**config.mk**
```make
export PLATFORM = ihp-sg13g2
export DESIGN_NAME = instruction_fetch_unit
export DESIGN_NICKNAME = d
export VERILOG_FILES = /design/src/rtl/ifu_pkg.sv /design/src/rtl/instr_field_decode.sv /design/src/rtl/instruction_fetch_unit.sv
export SDC_FILE = /design/constraint.sdc
export NUM_CORES = 1
export LEC_CHECK = 0
export ABC_AREA = 1
export BUFFER_PORTS_ARGS = -buffer_cell sg13g2_buf_2
export CORE_AREA = 18 18 133 136
export CTS_CLUSTER_SIZE = 6
export DETAILED_ROUTE_END_ITERATION = 16
export DIE_AREA = 0 0 151 154
export GPL_ROUTABILITY_DRIVEN = 0
export PLACE_DENSITY = 0.92
export RECOVER_POWER = 50
export SLEW_MARGIN = 20
export SYNTH_ARGS = -nofsm -noshare
export SYNTH_HDL_FRONTEND = slang
export SYNTH_SLANG_ARGS = --single-unit
```
**constraint.sdc**
```tcl
create_clock -name clk -period 1.55 [get_ports clk]
set_input_delay 0.0775 -clock clk [delete_from_list [all_inputs] [get_ports clk]]
set_output_delay 0.0775 -clock clk [all_outputs]
set_load 0.01 [all_outputs]
```
**src/rtl/ifu_pkg.sv**
```systemverilog
// Shared definitions for the instruction fetch unit: FSM encoding, 32-bit instruction
// field positions and the NOP word loaded into the instruction register on reset.
package ifu_pkg;

  typedef enum logic [1:0] {
    StIdle  = 2'd0,
    StFetch = 2'd1,
    StHold  = 2'd2,
    StError = 2'd3
  } ifu_state_e;

  localparam int unsigned INSTR_W = 32;

  localparam int unsigned OPC_HI = 31;
  localparam int unsigned OPC_LO = 26;
  localparam int unsigned RS_HI  = 25;
  localparam int unsigned RS_LO  = 21;
  localparam int unsigned RT_HI  = 20;
  localparam int unsigned RT_LO  = 16;
  localparam int unsigned RD_HI  = 15;
  localparam int unsigned RD_LO  = 11;
  localparam int unsigned SHA_HI = 10;
  localparam int unsigned SHA_LO = 6;
  localparam int unsigned FN_HI  = 5;
  localparam int unsigned FN_LO  = 0;
  localparam int unsigned JMP_HI = 25;
  localparam int unsigned JMP_LO = 0;
  localparam int unsigned IMM_HI = 15;
  localparam int unsigned IMM_LO = 0;

  localparam int unsigned OPC_W = OPC_HI - OPC_LO + 1;
  localparam int unsigned REG_W = RS_HI - RS_LO + 1;
  localparam int unsigned SHA_W = SHA_HI - SHA_LO + 1;
  localparam int unsigned FN_W  = FN_HI - FN_LO + 1;
  localparam int unsigned JMP_W = JMP_HI - JMP_LO + 1;
  localparam int unsigned IMM_W = IMM_HI - IMM_LO + 1;

  localparam logic [INSTR_W-1:0] NOP = 32'h0000_0000;

  // Width of a counter that must be able to hold the value max_val.
  function automatic int unsigned cnt_width(input int unsigned max_val);
    return (max_val > 1) ? $clog2(max_val + 1) : 1;
  endfunction

endpackage

```
**src/rtl/instr_field_decode.sv**
```systemverilog
// Pure combinational slicer of a 32-bit instruction word into its fields.
// Shared with the control unit so both see identical field boundaries.
module instr_field_decode
  import ifu_pkg::*;
(
  input  logic [INSTR_W-1:0] instr,
  output logic [OPC_W-1:0]   opcode,
  output logic [REG_W-1:0]   rs,
  output logic [REG_W-1:0]   rt,
  output logic [REG_W-1:0]   rd,
  output logic [SHA_W-1:0]   shamt,
  output logic [FN_W-1:0]    funct,
  output logic [JMP_W-1:0]   jump_address,
  output logic [IMM_W-1:0]   branch_offset
);

  assign opcode        = instr[OPC_HI:OPC_LO];
  assign rs            = instr[RS_HI:RS_LO];
  assign rt            = instr[RT_HI:RT_LO];
  assign rd            = instr[RD_HI:RD_LO];
  assign shamt         = instr[SHA_HI:SHA_LO];
  assign funct         = instr[FN_HI:FN_LO];
  assign jump_address  = instr[JMP_HI:JMP_LO];
  assign branch_offset = instr[IMM_HI:IMM_LO];

endmodule

```
**src/rtl/instruction_fetch_unit.sv**
```systemverilog
// Fetches the word at pc over a req/ack memory handshake, holds it in IR and offers it
// downstream over valid/ready; pc_advance strobes once per consumed instruction.
module instruction_fetch_unit
  import ifu_pkg::*;
#(
  parameter int unsigned ADDR_W  = 32,
  parameter int unsigned DATA_W  = 32,
  parameter int unsigned TIMEOUT = 15
) (
  input  logic              clk,
  input  logic              rst,
  input  logic [ADDR_W-1:0] pc,
  input  logic              fetch_en,
  input  logic              flush,
  output logic              mem_req,
  output logic [ADDR_W-1:0] mem_addr,
  input  logic              mem_ack,
  input  logic [DATA_W-1:0] mem_rdata,
  output logic              ir_valid,
  input  logic              ir_ready,
  output logic [DATA_W-1:0] instr,
  output logic [5:0]        opcode,
  output logic [4:0]        rs,
  output logic [4:0]        rt,
  output logic [4:0]        rd,
  output logic [4:0]        shamt,
  output logic [5:0]        funct,
  output logic [25:0]       jump_address,
  output logic [15:0]       branch_offset,
  output logic              pc_advance,
  output logic              fetch_error
);

  localparam int unsigned CntW      = cnt_width(TIMEOUT);
  localparam bit          TimeoutEn = (TIMEOUT != 0);
  localparam logic [CntW-1:0] TimeoutCnt = CntW'(TIMEOUT);

  ifu_state_e        state_q, state_d;
  logic              mem_req_q, mem_req_d;
  logic [ADDR_W-1:0] mem_addr_q, mem_addr_d;
  logic [DATA_W-1:0] ir_q, ir_d;
  logic              ir_valid_q, ir_valid_d;
  logic              fetch_error_q, fetch_error_d;
  logic [CntW-1:0]   count_q, count_d;
  logic              discard_q, discard_d;
  logic [CntW-1:0]   count_inc;
  logic              advance;

  assign count_inc = count_q + 1'b1;

  always_ff @(posedge clk) begin
    if (rst) begin
      state_q       <= StIdle;
      mem_req_q     <= 1'b0;
      mem_addr_q    <= '0;
      ir_q          <= DATA_W'(NOP);
      ir_valid_q    <= 1'b0;
      fetch_error_q <= 1'b0;
      count_q       <= '0;
      discard_q     <= 1'b0;
    end else begin
      state_q       <= state_d;
      mem_req_q     <= mem_req_d;
      mem_addr_q    <= mem_addr_d;
      ir_q          <= ir_d;
      ir_valid_q    <= ir_valid_d;
      fetch_error_q <= fetch_error_d;
      count_q       <= count_d;
      discard_q     <= discard_d;
    end
  end

  always_comb begin
    state_d       = state_q;
    mem_req_d     = mem_req_q;
    mem_addr_d    = mem_addr_q;
    ir_d          = ir_q;
    ir_valid_d    = ir_valid_q;
    fetch_error_d = fetch_error_q;
    count_d       = count_q;
    discard_d     = discard_q;
    advance       = 1'b0;

    unique case (state_q)
      StIdle: begin
        if (fetch_en && !flush) begin
          state_d    = StFetch;
          mem_req_d  = 1'b1;
          mem_addr_d = pc;
          count_d    = '0;
          discard_d  = 1'b0;
        end
      end

      StFetch: begin
        if (mem_ack) begin
          mem_req_d = 1'b0;
          count_d   = '0;
          discard_d = 1'b0;
          // A flush anywhere in this fetch, including the ack cycle, drops the word.
          if (discard_q || flush) begin
            state_d = StIdle;
          end else begin
            ir_d       = mem_rdata;
            ir_valid_d = 1'b1;
            state_d    = StHold;
          end
        end else begin
          if (flush) begin
            discard_d = 1'b1;
          end
          if (TimeoutEn) begin
            count_d = count_inc;
            if (count_inc == TimeoutCnt) begin
              state_d       = StError;
              mem_req_d     = 1'b0;
              fetch_error_d = 1'b1;
              count_d       = '0;
              discard_d     = 1'b0;
            end
          end
        end
      end

      StHold: begin
        if (flush) begin
          ir_valid_d = 1'b0;
          state_d    = StIdle;
        end else if (ir_ready) begin
          advance    = 1'b1;
          ir_valid_d = 1'b0;
          state_d    = StIdle;
        end
      end

      StError: begin
        if (flush) begin
          state_d       = StIdle;
          fetch_error_d = 1'b0;
        end
      end

      default: begin
        state_d = StIdle;
      end
    endcase
  end

  // pc_advance must coincide with the handshake cycle so the PC moves on that same edge
  // and IDLE samples the new pc; hence it is decoded, not registered.
  assign pc_advance  = advance && !rst;

  assign mem_req     = mem_req_q;
  assign mem_addr    = mem_addr_q;
  assign ir_valid    = ir_valid_q;
  assign instr       = ir_q;
  assign fetch_error = fetch_error_q;

  instr_field_decode u_decode (
    .instr        (ir_q[INSTR_W-1:0]),
    .opcode       (opcode),
    .rs           (rs),
    .rt           (rt),
    .rd           (rd),
    .shamt        (shamt),
    .funct        (funct),
    .jump_address (jump_address),
    .branch_offset(branch_offset)
  );

endmodule
```
==> flow_summary_export.csv, run 1 <==
group,metric,value,unit
global_route,grt_max_degree,17,
detailed_routing,ant_nets,0,
floorplanning,die_h,154,um
timing,hold_viol,0,
floorplanning,nWellTaps,0,
pwr,ir_drop,7250,uV
setup_path,rr_worst_depth,7,
cts,clk_latency,0.33,ns
place,dp_cells,652,
cts,cts_made_buffers,17,
cts,clk_pin_slew_worst_paths,0.03,ns
cts,postCtsSetupRepairBufs,0,
cells_and_area,syn2layout_area_growth,50.0,%
setup_path,setup.worst_path.class,"reg -> reg",
detailed_routing,vias_per_cell,5.11,
floorplanning,die_area,23300,sq um
global_route,grt_usage,0.110,
setup_path,crit_required,1.76,ns
global_route,antenna_found_initial,0,
synthesis,netlist_area,6470,sq um
synthesis,syn_inst,431,
synthesis,ys_types,17,
detailed_routing,drtIter0Drc,291,
synthesis,synth_area_per_cell,15.0,sq um
setup_path,cp-end-kind,"flip-flop",
synthesis,ys_ff_latch,74,
global_route,grt_overflow,0,
timing,fin_skew,0.00567,ns
flow_run,drv_cap,0,
cts,h-tree-depth,4,
detailed_routing,routedWlPerCell,25.9,um
outcome,violations,"fanout limit",
timing,tightest_slew,0.189,ns
cells_and_area,finalNonFillerCells,742,
place,dpl.hpwl,13.6,mm
worst_hold_path,min_to,"discard_q",
worst_hold_path,min-delay-path-class,"in -> reg",
cts,cts_buffer_depth,2,
cts,cts_tree,"done",
worst_hold_path,worst_hold_path.num_cells,3,
floorplanning,design.portCount,212,
global_route,grt_pass1_wl,27.9,mm
cts,cts_resized,0,
synthesis,seq_area_frac_synth,0.560,
global_route,grt_pass1_vias,3673,
cells_and_area,drive_gt1_frac,0.164,
floorplanning,initial_core_util,0.497,
timing,setup_viol,0,
outcome,run_status,"complete, but fails checks",
timing,rsz0062_at_grt,"false",
timing,drv_slew,0,
pwr,p_leak,281,nW
cts,cts_sinks,74,
detailed_routing,vias,3788,
timing,fmax,791,MHz
setup_path,worstReg2RegEnd,"instr[16]",
pwr,total_power,5.66,mW
timing,drv_fanout,1,
detailed_routing,dr_wl_metal3,7.87,mm
setup_path,r2r_slack,0.29,ns
setup_path,crit_arrival,1.47,ns
synthesis,synth_warnings,1,
detailed_routing,drcViolationCount,0,
cells_and_area,layout.nets,808,
place,io_buffers,211,
pwr,power_density,583,nW/um^2
detailed_routing,dr.pass1.iters,5,
cells_and_area,nFillCells,595,
floorplanning,core-area,13000,sq um
cells_and_area,n_antenna_cell,0,
worst_hold_path,worstHoldStart,"flush",
cells_and_area,final_common_cell,"buf_1",
detailed_routing,metal2_length,10.4,mm
cells_and_area,final_cell_mix,"buf_1 (142), buf_2 (103), inv_1 (81), a21oi_1 (76)",
setup_path,cp-start-kind,"flip-flop",
timing,slew_headroom,0.925,
setup_path,crit_fanout,8,
floorplanning,num_rows,30,
cts,hold_buffers,67,
detailed_routing,wl,19.2,mm
timing,min_period,1.26,ns
timing,hold_ws,0.0163,ns
timing,period_share,0.816,
detailed_routing,metal4WireLength,874,um
cts,cts.root.buffer_cell,"buf_4",
setup_path,regToRegStartpoint,"state_q[0]",
floorplanning,die_x,151,um
timing,fin_tns_setup,0,ns
-- registers in the layout, indices dropped and copies added (netlist names) --
register,cells
fetch_error,1
count_q,4
state_q,2
mem_req,1
discard_q,1
ir_valid,1
mem_addr,32
instr,32
-- routing by layer --
metal	vias up	share of wire	track usage
Metal2	1714	0.54	0.303
Metal3	168	0.41	0.149
Metal1	1904	-	-
Metal5	-	0.0016	0
Metal4	2	0.046	0.00115
-- synthesized netlist by cell type --
| master | n | area, sq um |
|---|---|---|
| nor3_1 | 5 | 45.4 |
| tiehi | 1 | 7.26 |
| inv_1 | 75 | 408 |
| buf_4 | 8 | 116 |
| nor2_2 | 1 | 10.9 |
| dfrbpq_1 | 74 | 3630 |
| o21ai_1 | 66 | 599 |
| a21oi_1 | 76 | 689 |
| nor2_1 | 6 | 43.5 |
| nor3_2 | 1 | 16.3 |
| and3_1 | 1 | 12.7 |
| buf_2 | 8 | 72.6 |
| nand2_1 | 20 | 145 |
| nand3_1 | 4 | 36.3 |
| nor2b_1 | 1 | 9.07 |
| buf_1 | 81 | 588 |
| xnor2_1 | 3 | 43.5 |
-- worst max path at each step --
stage | startpoint | endpoint | slack (ns)
after CTS | state_q[0] | instr[30] | 0.32
after global placement | state_q[0] | mem_addr[8] | 0.46
after floorplan | state_q[0] | instr[14] | 0.66
after detailed placement | state_q[0] | instr[27] | 0.35
after global routing | state_q[0] | instr[16] | 0.18
final | state_q[0] | instr[16] | 0.29
-- stage by stage --
step                setup slack [ns]   util  cell area (sq um)
floorplan                      0.662      -               7000
global placement               0.460  0.644               8380
detailed placement             0.352  0.644               8380
CTS                            0.316  0.761               9900
global route                   0.178  0.746               9710
finish                         0.285  0.746               9710
-- layout make-up --
cell class	instances	area, sq um	area share
clock inverter	6	32.7	0.00337
inverter	75	408	0.0421
timing repair buffer	312	3060	0.315
multi-input combinational	184	1650	0.170
tie	74	537	0.0553
clock buffer	17	392	0.0404
sequential	74	3630	0.374
-- power breakdown --
part / switching, mW / internal (mW)
clock network: 0.521 / 0.789
registers: 0.151 / 3.01
logic: 0.697 / 0.489
-- worst max-delay path, stage by stage (launching register included) --
cell and delay, ns:
dfrbpq_1 0.24, inv_1 0.12, nor2_2 0.10, nand3_1 0.14
buf_1 0.17, buf_1 0.17, o21ai_1 0.16, a21oi_1 0.07
-- cells by family (layout without fill, tap and decap cells) --
logic type,count (synthesis),in the layout,synth area share
buffers and inverters,172,410,0.183
other,1,74,0.00112
flip-flops,74,74,0.560
XOR/XNOR,3,3,0.00673
AO/OA/AOI/OAI,142,142,0.199
AND/OR/NAND/NOR,39,39,0.0494
Power figures use the tool's default switching activity.
==> inputs of run 2 (changes only) <==
--- a/config.mk
+++ b/config.mk
@@ -7,12 +7,12 @@
 export LEC_CHECK = 0
 export ABC_AREA = 1
 export BUFFER_PORTS_ARGS = -buffer_cell sg13g2_buf_2
-export CORE_AREA = 18 18 133 136
+export CORE_AREA = 18 18 144 147
 export CTS_CLUSTER_SIZE = 6
 export DETAILED_ROUTE_END_ITERATION = 16
-export DIE_AREA = 0 0 151 154
+export DIE_AREA = 0 0 162 165
 export GPL_ROUTABILITY_DRIVEN = 0
-export PLACE_DENSITY = 0.92
+export PLACE_DENSITY = 0.82
 export RECOVER_POWER = 50
 export SLEW_MARGIN = 20
 export SYNTH_ARGS = -nofsm -noshare
==> constraint.sdc (replaced) <==
create_clock -name clk -period 1.1 [get_ports clk]
set_input_delay 0.055 -clock clk [delete_from_list [all_inputs] [get_ports clk]]
set_output_delay 0.055 -clock clk [all_outputs]
set_load 0.01 [all_outputs]
==> flow_summary_export.csv, run 2 (synthesis gave the netlist of run 1 again) <==
group,metric,value,unit
timing,fmax,967,MHz
pwr,p_sw_frac,0.239,
place,dp_cells,664,
timing,drv_slew,0,
detailed_routing,vias,3712,
cts,cts_made_buffers,17,
global_route,grt_pass1_wl,26.7,mm
floorplanning,num_rows,33,
detailed_routing,vias_per_cell,4.92,
cells_and_area,layout.nets,820,
setup_path,crit_path_top_delay_cell,"dfrbpq_1",
outcome,violations,"fanout limit",
timing,rsz0062_at_grt,"true",
pwr,ir_drop,12700,uV
cells_and_area,n_antenna_cell,0,
cells_and_area,final_common_cell,"buf_1",
cts,cts_sinks,74,
cells_and_area,final_cell_mix,"buf_1 (130), buf_2 (120), inv_1 (80), a21oi_1 (76)",
setup_path,regToRegStartpoint,"state_q[0]",
worst_hold_path,worstHoldStart,"ir_ready",
setup_path,critPathLaunch,"state_q[0]",
floorplanning,die_x,162,um
cts,cts.root.buffer_cell,"buf_4",
timing,fin_skew,0.00351,ns
pwr,power_density,811,nW/um^2
worst_hold_path,min-delay-path-class,"in -> reg",
timing,setup_viol,0,
detailed_routing,routedWlPerCell,23.9,um
cells_and_area,nFillCells,837,
pwr,p_sw,1.92,mW
detailed_routing,dr.pass1.iters,4,
setup_path,crit_arrival,1.24,ns
detailed_routing,dr_wl_metal3,7.43,mm
setup_path,setup.worst_path.class,"reg -> reg",
floorplanning,design.portCount,212,
timing,min_period,1.03,ns
floorplanning,core-area,15700,sq um
floorplanning,nWellTaps,0,
detailed_routing,drtIter0Drc,219,
cts,cts_buffer_depth,2,
cts,cts_tree,"done",
detailed_routing,drcViolationCount,0,
global_route,antenna_found_initial,0,
timing,drv_fanout,1,
place,dpl.hpwl,13.2,mm
outcome,run_status,"complete, but fails checks",
flow_run,drv_cap,0,
place,place_ws,0.0472,ns
setup_path,cp-end-kind,"flip-flop",
place,io_buffers,211,
pwr,power.share.combinational,0.217,
floorplanning,die_h,165,um
timing,hold_viol,0,
detailed_routing,metal2_length,10.1,mm
cells_and_area,final_util,0.631,
cells_and_area,finalNonFillerCells,754,
detailed_routing,metal4WireLength,475,um
detailed_routing,wl,18.0,mm
setup_path,critPathMaxStageDelay,0.19,ns
setup_path,crit_chain,"inv_1 > nor2_2 > nand3_1 > buf_4 > buf_4 > buf_1 > o21ai_1 > a21oi_1",
detailed_routing,ant_nets,0,
timing,slew_headroom,0.924,
timing,setup_ws,0.0655,ns
cts,postCtsSetupRepairBufs,0,
cts,clk_latency,0.33,ns
cts,clk_pin_slew_worst_paths,0.04,ns
pwr,p_seq_frac,0.553,
floorplanning,die_area,26700,sq um
timing,tightest_slew,0.190,ns
global_route,grt_max_degree,17,
global_route,grt_usage,0.0905,
global_route,grt_pass1_vias,3661,
timing,period_share,0.940,
setup_path,cp-start-kind,"flip-flop",
cts,h-tree-depth,4,
pwr,pwr-share-clk,0.230,
pwr,p_leak,432,nW
global_route,grt_overflow,0,
setup_path,crit_fanout,7,
cells_and_area,syn2layout_area_growth,53.0,%
setup_path,crit_required,1.31,ns
pwr,p_int,6.11,mW
setup_path,cp_common_cell,"buf_4",
detailed_routing,highest_layer,"Metal4",
floorplanning,initial_core_util,0.412,
cells_and_area,drive_gt1_frac,0.196,
[run 2: changes by cell type in the layout (fill, tap and decap cells not counted), sizes merged]
cell / change
buf: +12
[run 2: timing repair]
action                                 in CTS  in global routing
hold buffers                               67                  0
gates resized for setup                     0                 11
endpoints found under the hold margin      71                  0
setup endpoints to repair                   0                 32
[run 2: stage by stage]
stage / total power, mW / setup TNS (ns) / instance area, sq um / hold slack [ns]
2_1_floorplan: 5.38 / 0 / 7000 / 0.149
3_3_place_gp: 6.05 / 0 / 8530 / 0.234
3_5_place_dp: 6.12 / 0 / 8530 / 0.242
4_1_cts: 8.13 / 0 / 10000 / 0.00799
5_1_grt: 8.41 / -0.143 / 9900 / 0.0398
6_report: 8.03 / 0 / 9900 / 0.0233
[run 2: power by group through the flow]
stage / clock network [mW] / logic, mW / registers [mW]
CTS: 1.89 / 1.80 / 4.45
finish: 1.85 / 1.74 / 4.44
detailed placement: 0 / 1.64 / 4.48
global placement: 0 / 1.59 / 4.45
global route: 2.00 / 1.93 / 4.48
floorplan: 0 / 0.878 / 4.50
[run 2: layout make-up]
class / instances / area (sq um) / area share
Inverter: 75 / 410 / 0.0414
Sequential cell: 74 / 3630 / 0.366
Multi-Input combinational cell: 184 / 1650 / 0.167
Timing Repair Buffer: 324 / 3250 / 0.328
Clock inverter: 6 / 32.7 / 0.00330
Tie cell: 74 / 537 / 0.0543
Clock buffer: 17 / 392 / 0.0396
[run 2: path summary, 6_finish.rpt]
check                               endpoint  slack [ns]  depth (start not counted)
worst max-delay path               instr[10]        0.07                          8
worst min-delay path                ir_valid        0.02                          4
worst max register to register     instr[10]        0.07                          8
worst min register to register  mem_addr[23]        0.29                          2
[run 2: routing by layer]
metal,vias up,track usage
Metal1,1928,-
Metal4,0,0.000347
Metal2,1696,0.250
Metal5,-,0
Metal3,88,0.128
[run 2: critical path, delay by kind of cell, from the launching register on]
kind | cells | cell delay, ns
buf+inv | 4 | 0.38
flops | 1 | 0.19
simple gates | 2 | 0.18
compound gates | 2 | 0.17
